$ cat src/rtl/uart_frame_loader.sv
// UART-side command loader: parses framed write commands, buffers them in a FIFO
// and issues one-cycle CPU load strobes. Optional checksum byte: UART_FRAME_CHECKSUM_EN.
module uart_frame_loader #(
   parameter int DATA_W      = 16,
   parameter int SEL_W       = 2,
   parameter int FIFO_DEPTH  = 4,
   parameter int TIMEOUT_CYC = 1000
) (
   input  logic                          clk,
   input  logic                          reset,
   input  logic                          rx_valid,
   input  logic [7:0]                    rx_byte,
   output logic                          rx_ready,
   input  logic                          cpu_busy,
   output logic                          cpu_en,
   output logic [SEL_W-1:0]              cpu_sel,
   output logic [DATA_W-1:0]             cpu_data,
   output logic                          frame_err,
   output logic [7:0]                    err_cnt,
   output logic [$clog2(FIFO_DEPTH):0]   fifo_level
);

   localparam int NB      = DATA_W / 8;
   localparam int CNT_W   = $clog2(NB) + 1;
   localparam int TO_W    = $clog2(TIMEOUT_CYC) + 1;
   localparam int PTR_W   = $clog2(FIFO_DEPTH);
   localparam int LVL_W   = PTR_W + 1;
   localparam int ENTRY_W = SEL_W + DATA_W;

`ifdef UART_FRAME_CHECKSUM_EN
   typedef enum logic [1:0] {S_IDLE = 2'd0, S_DATA = 2'd1, S_CSUM = 2'd2} state_t;
`else
   typedef enum logic [1:0] {S_IDLE = 2'd0, S_DATA = 2'd1} state_t;
`endif

   state_t              r_state;
   state_t              w_state_next;

   logic [DATA_W-1:0]   r_word;
   logic [SEL_W-1:0]    r_sel;
   logic [CNT_W-1:0]    r_byte_cnt;
   logic [TO_W-1:0]     r_to_cnt;
`ifdef UART_FRAME_CHECKSUM_EN
   logic [7:0]          r_xor;
`endif

   logic [ENTRY_W-1:0]  r_mem [FIFO_DEPTH];
   logic [PTR_W-1:0]    r_wr_ptr;
   logic [PTR_W-1:0]    r_rd_ptr;
   logic [LVL_W-1:0]    r_count;
   logic                r_rx_ready;
   logic                r_cpu_en;
   logic [SEL_W-1:0]    r_cpu_sel;
   logic [DATA_W-1:0]   r_cpu_data;
   logic                r_frame_err;
   logic [7:0]          r_err_cnt;

   logic                w_accept;
   logic                w_hdr_ok;
   logic                w_last;
   logic                w_timeout;
   logic                w_hdr_load;
   logic                w_shift;
   logic                w_push;
   logic                w_pop;
   logic                w_err;
   logic [DATA_W-1:0]   w_word_shift;
   logic [ENTRY_W-1:0]  w_push_data;
   logic [LVL_W-1:0]    w_count_next;

   assign w_accept     = rx_valid & r_rx_ready;
   assign w_hdr_ok     = (rx_byte[7:4] == 4'hA) && ((rx_byte[3:0] >> SEL_W) == 4'd0);
   assign w_last       = (r_byte_cnt == CNT_W'(NB - 1));
   assign w_timeout    = (r_to_cnt == TO_W'(TIMEOUT_CYC - 1));
   assign w_word_shift = (r_word << 8) | DATA_W'(rx_byte);
   assign w_pop        = (r_count != '0) && !cpu_busy;

`ifdef UART_FRAME_CHECKSUM_EN
   assign w_push_data  = {r_sel, r_word};
`else
   assign w_push_data  = {r_sel, w_word_shift};
`endif

   always_ff @(posedge clk) begin
      if (reset) r_state <= S_IDLE;
      else       r_state <= w_state_next;
   end

   // NOTE: every output of a combinational block gets a default first, so no
   // path through the case can leave a signal unassigned and infer a latch.
   always_comb begin
      w_state_next = r_state;
      w_hdr_load   = 1'b0;
      w_shift      = 1'b0;
      w_push       = 1'b0;
      w_err        = 1'b0;
      case (r_state)
         S_IDLE: begin
            if (w_accept) begin
               if (w_hdr_ok) begin
                  w_hdr_load   = 1'b1;
                  w_state_next = S_DATA;
               end else begin
                  w_err = 1'b1;
               end
            end
         end
         S_DATA: begin
            // An accepted byte takes priority over an expiring timeout.
            if (w_accept) begin
               w_shift = 1'b1;
               if (w_last) begin
`ifdef UART_FRAME_CHECKSUM_EN
                  w_state_next = S_CSUM;
`else
                  w_push       = 1'b1;
                  w_state_next = S_IDLE;
`endif
               end
            end else if (w_timeout) begin
               w_err        = 1'b1;
               w_state_next = S_IDLE;
            end
         end
`ifdef UART_FRAME_CHECKSUM_EN
         S_CSUM: begin
            if (w_accept) begin
               if (rx_byte == r_xor) w_push = 1'b1;
               else                  w_err  = 1'b1;
               w_state_next = S_IDLE;
            end else if (w_timeout) begin
               w_err        = 1'b1;
               w_state_next = S_IDLE;
            end
         end
`endif
         default: w_state_next = S_IDLE;
      endcase
   end

   // NOTE: state is updated with non-blocking assignments so every register
   // samples the pre-edge values regardless of statement order.
   always_ff @(posedge clk) begin
      if (reset) begin
         r_word     <= '0;
         r_sel      <= '0;
         r_byte_cnt <= '0;
         r_to_cnt   <= '0;
`ifdef UART_FRAME_CHECKSUM_EN
         r_xor      <= '0;
`endif
      end else begin
         if (w_hdr_load) begin
            r_sel      <= rx_byte[SEL_W-1:0];
            r_word     <= '0;
            r_byte_cnt <= '0;
`ifdef UART_FRAME_CHECKSUM_EN
            r_xor      <= rx_byte;
`endif
         end else if (w_shift) begin
            r_word     <= w_word_shift;
            r_byte_cnt <= r_byte_cnt + 1'b1;
`ifdef UART_FRAME_CHECKSUM_EN
            r_xor      <= r_xor ^ rx_byte;
`endif
         end

         if (r_state == S_IDLE || w_accept) r_to_cnt <= '0;
         else                               r_to_cnt <= r_to_cnt + 1'b1;
      end
   end

   always_comb begin
      w_count_next = r_count;
      if (w_push && !w_pop)      w_count_next = r_count + 1'b1;
      else if (!w_push && w_pop) w_count_next = r_count - 1'b1;
   end

   // NOTE: the storage array is deliberately not reset; the pointers and
   // count define validity, and a reset-free array maps onto plain RAM.
   always_ff @(posedge clk) begin
      if (w_push) r_mem[r_wr_ptr] <= w_push_data;
   end

   always_ff @(posedge clk) begin
      if (reset) begin
         r_wr_ptr    <= '0;
         r_rd_ptr    <= '0;
         r_count     <= '0;
         r_rx_ready  <= 1'b0;
         r_cpu_en    <= 1'b0;
         r_cpu_sel   <= '0;
         r_cpu_data  <= '0;
         r_frame_err <= 1'b0;
         r_err_cnt   <= '0;
      end else begin
         if (w_push) r_wr_ptr <= r_wr_ptr + 1'b1;
         if (w_pop) begin
            r_rd_ptr                <= r_rd_ptr + 1'b1;
            {r_cpu_sel, r_cpu_data} <= r_mem[r_rd_ptr];
         end
         r_cpu_en    <= w_pop;
         r_count     <= w_count_next;
         // Ready looks at the post-edge occupancy so a full FIFO never takes a byte.
         r_rx_ready  <= (w_count_next != LVL_W'(FIFO_DEPTH));
         r_frame_err <= w_err;
         if (w_err && r_err_cnt != 8'hFF) r_err_cnt <= r_err_cnt + 1'b1;
      end
   end

   assign rx_ready   = r_rx_ready;
   assign cpu_en     = r_cpu_en;
   assign cpu_sel    = r_cpu_sel;
   assign cpu_data   = r_cpu_data;
   assign frame_err  = r_frame_err;
   assign err_cnt    = r_err_cnt;
   assign fifo_level = r_count;

endmodule

$ cat config.mk
export PLATFORM = asap7
export DESIGN_NAME = uart_frame_loader
export DESIGN_NICKNAME = d
export VERILOG_FILES = /design/src/rtl/uart_frame_loader.sv
export SDC_FILE = /design/constraint.sdc
export NUM_CORES = 1
export LEC_CHECK = 0
export CAP_MARGIN = 20
export CORE_MARGIN = 2.5
export CORE_UTILIZATION = 57
export CORNER = TC
export DETAILED_ROUTE_END_ITERATION = 10
export DONT_BUFFER_PORTS = 1
export GPL_TIMING_DRIVEN = 0
export PLACE_DENSITY = 0.78
export SYNTH_ARGS = -nofsm -noshare
export SYNTH_HDL_FRONTEND = slang
export SYNTH_SLANG_ARGS = --single-unit
$ cat constraint.sdc
# times in ps, capacitances in fF
create_clock -name clk -period 290 [get_ports clk]
set_input_delay 58 -clock clk [delete_from_list [all_inputs] [get_ports clk]]
set_output_delay 58 -clock clk [all_outputs]
set_load 0.5 [all_outputs]
==> flow_summary.ini, run 1 <==
[clock_network]
clk_pin_slew_ps = 15
cts_sinks = 132
clock_latency_ps = 83
htreeDepth = 4
cts_tree = built
cts-buffers-inserted = 17
cts_root_buf = BUFx4
clk_path_buf_depth = 2

[setup_path]
critPathMaxStageDelay_ps = 55
cp.arrival_ps = 368
end_kind = flop
cp-start-kind = flop
crit_path_cell_trace = OR2x2, OR5x1, OR4x1, AO32x1, BUFx6f, OR3x1, AOI21x1
required_ps = 359
critical_path_peak_fanout = 5
crit_slowest_cell = OR5x1
worst-setup-path-type = flop to flop

[detailed_routing]
via_count = 5753
wl_per_cell_um = 2.23
via_per_inst = 7.28
drt_iter0_drc = 182
drc = 0
ant_nets = 0
wl_um = 1760
drtPass1Iterations = 3

[power]
peakVddDrop_uv = 4420
seqPwrFrac = 0.449
p_per_area_nw_per_um2 = 12700
p_sw_uw = 237
sw_frac_of_total = 0.193
leakagePower_nw = 99.4
pwr-share-comb = 0.029
clkPwrFrac = 0.521
p_int_uw = 992
p_total_mw = 1.23

[timing]
setup_slack_ps = -9.37
rsz0062_at_grt = yes
worst_slew_pin_slew_ps = 72.3
slew_viol_final = 0
hold_slack_ps = 5.12
fmax_ghz = 3.34
min_period_ps = 299
report.final.hold_viol_count = 0
setup_viol = 5
skew_ps = 4.70
fin_tns_setup_ps = -27.4
fin_crit_sh = 1.03
slew_headroom = 0.774

[placed_design]
dp.cells = 732
dp_slack_ps = -22.7
place_congestion = 0.561
hpwlAfterDp_um = 1230
port_buffers = 0

[final_layout]
area_growth_pct = 13.4
n_antenna_cell = 0
instances_no_fill = 790
drive_gt1_frac = 0.350
final_common_cell = DFFHQNx1
final_nets = 701
final_cell_mix = 132 x DFFHQNx1, 93 x NAND2x1, 63 x INVx1, 50 x OA21x2, 42 x BUFx2

[global_routing]
grt_pass1_vias = 5405
track_usage = 0.0725
gr-total-overflow = 0
grt_first_pass_wirelength_um = 2770
grt_max_degree = 17

[floorplanning]
coreArea_um2 = 144
row_count = 44
io_pins = 44
die_w_um = 17.2
die_h_um = 17.2
dieArea_um2 = 296
initial_core_util = 0.589

[run_status]
status = finished with violations
violations = negative setup slack

[worst_hold_path]
hold_class = input port to flop

[synth]
syn-num-nets = 656
synthCells = 644
async_reset_ff_frac = 0
synth_warnings = 1
synth_flop_cell = DFFHQNx1
ys_ff_latch = 132
syn_area_per_cell_um2 = 0.132
syn_area_um2 = 85.1
yosysSeqAreaShare = 0.452
synth.distinct_cells = 30

[flow_run]
drv_cap = 0
## Yosys cell counts, types with 2 or more instances
cell type  number  area share
OR2x2           8      0.0082
NAND2x1        93       0.096
BUFx2          37       0.032
AND4x1         11       0.013
AND5x1          2      0.0027
OA21x2         50       0.060
AOI211x1        8       0.016
XNOR2x2         5      0.0094
AO21x1         16       0.016
NOR2x1          4      0.0041
DFFHQNx1      132        0.45
OAI21x1         9       0.012
AND3x1         38       0.039
AOI21x1        41       0.056
OR4x1           3      0.0036
OR3x1          34       0.035
INVx1          63       0.032
AND2x2         37       0.038
OA211x2        39       0.053
BUFx3           4      0.0041
## metal layers
layer / track usage / wire length (µm) / vias up
M1: - / - / 2250
M2: 0.158 / 651 / 3122
M3: 0.146 / 859 / 335
M4: 0.0256 / 199 / 46
M5: 0.0205 / 50 / 0
M6: 0 / 0 / 0
M7: 0 / 0 / -
## final cells by class
| type | count | area [µm²] |
|---|---|---|
| Multi-Input combinational cell | 404 | 40.5 |
| Tap cell | 88 | 2.57 |
| Fill cell | 709 | 47.9 |
| Clock buffer | 30 | 6.02 |
| Buffer | 44 | 3.85 |
| Sequential cell | 132 | 38.5 |
| Inverter | 64 | 2.81 |
| Clock inverter | 2 | 0.146 |
| Timing Repair Buffer | 26 | 2.13 |
## worst paths after layout
| kind | start | to | slack (ps) | cells after the start |
|---|---|---|---|---|
| hold reg to reg | r_mem[1][12] | r_mem[1][12] | 52 | 1 |
| setup / recovery | r_to_cnt[5] | err_cnt[3] | -9 | 7 |
| setup reg to reg | r_to_cnt[5] | err_cnt[3] | -9 | 7 |
| hold / removal | rx_valid | r_to_cnt[2] | 5 | 3 |
## metrics by stage
step / instance area [µm²] / util
2_1_floorplan: 85.1 / -
3_3_place_gp: 87.6 / 0.607
3_5_place_dp: 87.6 / 0.607
4_1_cts: 95.6 / 0.662
5_1_grt: 96.5 / 0.668
6_report: 96.5 / 0.668
## cell families (layout without fill, tap and decap cells)
logic type | Yosys count | after routing | share of synthesized area
AND/OR/NAND/NOR | 234 | 234 | 0.246
XOR/XNOR | 6 | 6 | 0.0113
flip-flops | 132 | 132 | 0.452
buffers and inverters | 108 | 166 | 0.0740
AO/OA/AOI/OAI | 164 | 164 | 0.216
## state kept, by name (all words and copies together) (netlist names)
name,flops
cpu_data,16
cpu_en,1
cpu_sel,2
err_cnt,8
fifo_level,3
frame_err,1
r_byte_cnt,2
r_mem,72
r_rd_ptr,2
r_sel,2
r_state,1
r_to_cnt,11
r_word,8
r_wr_ptr,2
rx_ready,1
## power by group through the flow
stage               Combinational (mW)  Sequential, mW  Clock, mW
floorplan                       0.0269           0.568          0
global placement                0.0292           0.568          0
detailed placement              0.0296           0.568          0
CTS                             0.0358           0.553      0.643
global route                    0.0377           0.552      0.664
finish                          0.0359           0.553      0.641
## worst max-delay path: cells and delay by family, from the launching register on
| family | cells | cell delay [ps] |
|---|---|---|
| compound gates | 2 | 54 |
| buf+inv | 1 | 25 |
| flops | 1 | 53 |
| simple gates | 4 | 153 |
## what timing repair did
item	4_1_cts	5_1_grt
endpoints found under the setup margin	74	56
pin swaps	4	6
gates cloned	1	0
setup buffers	9	7
hold endpoints to repair	46	0
resized for setup	6	12
hold buffers	9	0
No activity file was read; power rests on OpenSTA's default activity.
==> run 2, diff against run 1 <==
--- a/config.mk
+++ b/config.mk
@@ -13,6 +13,7 @@
 export DONT_BUFFER_PORTS = 1
 export GPL_TIMING_DRIVEN = 0
 export PLACE_DENSITY = 0.78
+export SKIP_LAST_GASP = 1
 export SYNTH_ARGS = -nofsm -noshare
 export SYNTH_HDL_FRONTEND = slang
 export SYNTH_SLANG_ARGS = --single-unit
==> run 2 against run 1 <==
Against the previous run: the run still ends with negative setup slack unresolved; sequential cell count unchanged; register-to-register slack is essentially flat; count of clock-buffer cells in the layout stayed put; die area unchanged; fmax shrank 0.34%; combinational power about the same; sequential share of layout area did not move; first-iteration DRC count stayed put; critical path depth stayed put; critical endpoint unchanged; highest routed layer unchanged.
==> flow_summary.ini, run 2 (synthesis results as in run 1) <==
[final_layout]
final_cell_mix = 132 x DFFHQNx1, 93 x NAND2x1, 63 x INVx1, 50 x OA21x2, 42 x BUFx2
final_area_um2 = 96.5
fillers = 709
multi_input_area_um2 = 40.5
final_nets = 701
final_common_cell = DFFHQNx1
seq_area_um2 = 38.5
drive_gt1_frac = 0.350
top_register = r_mem
instances_no_fill = 790
largest_register_ffs = 72
area_growth_pct = 13.4
n_antenna_cell = 0

[timing]
rsz0062_at_grt = yes
setup_slack_ps = -10.4
report.final.hold_viol_count = 0
min_period_ps = 300
hold_slack_ps = 5.18
fmax_ghz = 3.33
skew_ps = 4.84
fin_tns_setup_ps = -32.3
worst_slew_pin_slew_ps = 72.3
fin_crit_sh = 1.04
slew_viol_final = 0
setup_viol = 5
slew_headroom = 0.774

[setup_path]
crit_path_cell_trace = OR2x2, OR5x1, OR4x1, AO32x1, BUFx6f, OR3x1, AOI21x1
cp-start-kind = flop
required_ps = 359
critPathMaxStageDelay_ps = 55
crit_slowest_cell = OR5x1
end_kind = flop
reg2reg_depth = 7
ff2ff_setup_slack_ps = -10
reg2reg_from = r_to_cnt[5]
cp.arrival_ps = 369
worst-setup-path-type = flop to flop
worstReg2RegEnd = err_cnt[3]
setup.worst_path.start = r_to_cnt[5]
worstSetupEndpoint = err_cnt[3]
critical_path_peak_fanout = 5

[floorplanning]
coreArea_um2 = 144
initial_core_util = 0.589
die_h_um = 17.2
die_w_um = 17.2
row_count = 44
io_pins = 44
dieArea_um2 = 296

[detailed_routing]
drt-m2-wl_um = 663
drc = 0
dr_wl_m4_um = 189
drtPass1Iterations = 3
wl_um = 1770
via_count = 5791
drt_iter0_drc = 182
wl_m3_um = 866
ant_nets = 0
via_per_inst = 7.33
wl_per_cell_um = 2.24

[power]
p_sw_uw = 237
clkPwrFrac = 0.521
p_int_uw = 993
peakVddDrop_uv = 4420
seqPwrFrac = 0.449
sw_frac_of_total = 0.193
leakagePower_nw = 99.4
p_per_area_nw_per_um2 = 12700
pwr-share-comb = 0.029

[run_status]
violations = negative setup slack
status = finished with violations

[placed_design]
place_congestion = 0.561
dp.cells = 732
place_area_um2 = 87.6
dp_slack_ps = -22.7
port_buffers = 0
hpwlAfterDp_um = 1230

[flow_run]
drv_cap = 0

[clock_network]
clk_pin_slew_ps = 15
cts_root_buf = BUFx4
cts_tree = built
cts_sinks = 132
clk_path_buf_depth = 2
cts-buffers-inserted = 17
clock_latency_ps = 83
htreeDepth = 4

[global_routing]
track_usage = 0.0725
gr-total-overflow = 0
grt_max_degree = 17
grt_pass1_vias = 5405
grt_first_pass_wirelength_um = 2770

[worst_hold_path]
hold_class = input port to flop
hold_path_startpoint = rx_valid
==> run 2: per-stage QoR <==
| step | util | power, mW |
|---|---|---|
| floorplan | - | 0.595 |
| global placement | 0.607 | 0.597 |
| detailed placement | 0.607 | 0.598 |
| CTS | 0.662 | 1.23 |
| global route | 0.668 | 1.25 |
| finish | 0.668 | 1.23 |
==> run 2: area by class of cell <==
class | instances | area share
clock inverters | 2 | 0.00151
plain buffers | 44 | 0.0399
clock buffers | 30 | 0.0624
well taps | 88 | 0.0266
repair buffers | 26 | 0.0221
inverters | 64 | 0.0292
multi-input cells | 404 | 0.419
flip-flops and latches | 132 | 0.399
==> run 2: power by group through the flow <==
stage	sequential (mW)	clock [mW]	combinational [mW]
after global routing	0.552	0.664	0.0377
after global placement	0.568	0	0.0292
after CTS	0.553	0.643	0.0358
after detailed placement	0.568	0	0.0296
after floorplan	0.568	0	0.0269
final	0.553	0.641	0.0359
==> run 2: worst max-delay path, delay by kind of cell, from the launching register on <==
kind | cells | cell delay, ps
AND/OR/NAND/NOR | 4 | 154
flip-flops | 1 | 53
AO/OA/AOI/OAI | 2 | 54
buffers and inverters | 1 | 25
==> run 2: worst min path at each step <==
stage,to,depth (start not counted)
2_1_floorplan,r_mem[1][17],1
3_3_place_gp,r_mem[1][17],1
3_5_place_dp,r_mem[1][12],1
4_1_cts,r_to_cnt[2],3
5_1_grt,r_to_cnt[2],3
6_report,r_to_cnt[2],3
==> run 2: routing by layer <==
| layer | GRT usage | vias up | part of all wire |
|---|---|---|---|
| M7 | 0 | - | 0 |
| M6 | 0 | 0 | 0 |
| M5 | 0.0205 | 0 | 0.028 |
| M4 | 0.0256 | 45 | 0.11 |
| M3 | 0.146 | 330 | 0.49 |
| M2 | 0.158 | 3166 | 0.37 |
| M1 | - | 2250 | - |
==> run 2: timing repair <==
item,CTS,global route
setup buffers,9,7
pin swaps,4,6
gates resized for setup,5,13
hold endpoints to repair,46,0
cloned,1,0
setup endpoints to repair,74,56
hold buffers,9,0
==> run 3, diff against run 2 <==
--- a/config.mk
+++ b/config.mk
@@ -13,6 +13,7 @@
 export DONT_BUFFER_PORTS = 1
 export GPL_TIMING_DRIVEN = 0
 export PLACE_DENSITY = 0.78
+export SETUP_SLACK_MARGIN = 50.0
 export SKIP_LAST_GASP = 1
 export SYNTH_ARGS = -nofsm -noshare
 export SYNTH_HDL_FRONTEND = slang
==> run 3 against run 2 <==
Against the previous run: the flow still finishes with violations (negative setup slack); hold slack got worse by 0.22 ps; count of clock-buffer cells in the layout decreased by 6; clock power decreased by 4.7%; die area unchanged; highest routed layer unchanged; non-clock buffer count increased by 39; clock skew increased by 0.22 ps; wire length increased by 8.2%; final cell count increased by 4.9%; largest cell class unchanged.
==> flow_summary.ini, run 3 (synthesis results as in run 1) <==
[clock_network]
clk_pin_slew_ps = 16
cts_tree = built
cts_root_buf = BUFx4
clock_latency_ps = 84
cts_sinks = 132
cts-buffers-inserted = 17
htreeDepth = 4
clk_path_buf_depth = 2

[setup_path]
cp-start-kind = flop
cp.arrival_ps = 373
worst-setup-path-type = flop to flop
critical_path_peak_fanout = 5
required_ps = 360
end_kind = flop

[floorplanning]
initial_core_util = 0.589
row_count = 44
die_w_um = 17.2
coreArea_um2 = 144
dieArea_um2 = 296
io_pins = 44
die_h_um = 17.2

[timing]
skew_ps = 5.06
setup_viol = 6
fin_crit_sh = 1.05
worst_slew_pin_slew_ps = 65.9
slew_headroom = 0.794
fmax_ghz = 3.29
fin_tns_setup_ps = -54.9
slew_viol_final = 0
report.final.hold_viol_count = 0
min_period_ps = 304
rsz0062_at_grt = yes
setup_slack_ps = -13.8

[run_status]
violations = negative setup slack
status = finished with violations

[detailed_routing]
ant_nets = 0
drtPass1Iterations = 3
wl_um = 1910
drt_iter0_drc = 160
via_per_inst = 7.33
via_count = 6080
drc = 0
wl_per_cell_um = 2.31

[placed_design]
hpwlAfterDp_um = 1240
port_buffers = 0
place_congestion = 0.561
dp.cells = 732

[power]
leakagePower_nw = 122
p_int_uw = 952
clkPwrFrac = 0.508
pwr-share-comb = 0.032
sw_frac_of_total = 0.209
p_per_area_nw_per_um2 = 11500
peakVddDrop_uv = 3810
seqPwrFrac = 0.460
p_total_mw = 1.20
p_sw_uw = 252

[global_routing]
grt_pass1_vias = 5510
grt_max_degree = 17
grtUsagem3 = 0.159
gr-usage-m4 = 0.0287
grt.busiest_layer = M3
grt_first_pass_wirelength_um = 2860
gr-total-overflow = 0
m2_usage = 0.157
track_usage = 0.0759

[final_layout]
seq_area_um2 = 38.5
instances_no_fill = 829
final_nets = 740
largest_register_ffs = 72
area_growth_pct = 23.1
final_common_cell = DFFHQNx1
drive_gt1_frac = 0.420
top_register = r_mem
utilization = 0.726
fillers = 677
multi_input_area_um2 = 41.8
n_antenna_cell = 0
final_cell_mix = 131 x DFFHQNx1, 77 x NAND2x1, 57 x INVx1, 50 x OA21x2, 44 x BUFx3

[worst_hold_path]
hold_class = input port to flop

[flow_run]
drv_cap = 0
[run 3: changes by cell type in the layout (fill, tap and decap cells not counted), sizes merged]
cell / previous run / this run
INV: 66 / 72
BUF: 100 / 133
[run 3: routing by layer]
layer	wire, µm	vias to the layer above
M1	-	2328
M2	670	3332
M3	976	367
M4	212	53
M5	55	0
M6	0	0
M7	0	-
[run 3: layout make-up]
cell class | instances | area share
multi-input cells | 404 | 0.399
flip-flops and latches | 132 | 0.368
repair buffers | 65 | 0.0697
plain buffers | 44 | 0.0557
clock buffers | 24 | 0.0494
inverters | 64 | 0.0280
well taps | 88 | 0.0245
clock inverters | 8 | 0.00613
[run 3: per-stage QoR]
step	area (µm²)	worst slack, ps	hold WS (ps)
floorplan	86.8	-3.02	50.2
global placement	89.3	-17.9	51.3
detailed placement	89.3	-19.6	51.9
CTS	101	-8.57	2.73
global route	105	-19.1	0.201
finish	105	-13.8	4.95
[run 3: power by group through the flow]
stage,Sequential [mW],Clock [mW],Combinational [mW]
after floorplan,0.568,0,0.0273
final,0.554,0.611,0.0384
after global routing,0.553,0.633,0.0400
after global placement,0.568,0,0.0295
after CTS,0.553,0.613,0.0364
after detailed placement,0.569,0,0.0299
[run 3: timing repair]
action	4_1_cts	5_1_grt
hold buffers	9	0
endpoints found under the setup margin	110	117
setup buffers	29	17
resized for setup	48	39
gates cloned	8	2
hold endpoints to repair	46	0
pin swaps	20	17
[run 3: worst paths after layout]
kind	cells past startpoint	end	start	slack [ps]
worst max-delay path	7	err_cnt[3]	r_to_cnt[6]	-14
worst min-delay path	2	r_mem[1][4]	rx_byte[4]	5
worst max register to register	7	err_cnt[3]	r_to_cnt[6]	-14
worst min register to register	1	r_mem[1][14]	r_mem[1][14]	52
[run 3: critical path, cell delays in order (launching register included)]
cell and delay (ps):
DFFHQNx1 54, OR2x2 28, OR5x1 55, OR4x1 40
AO32x1 43, BUFx6f 26, OR3x1 29, AOI21x1 13
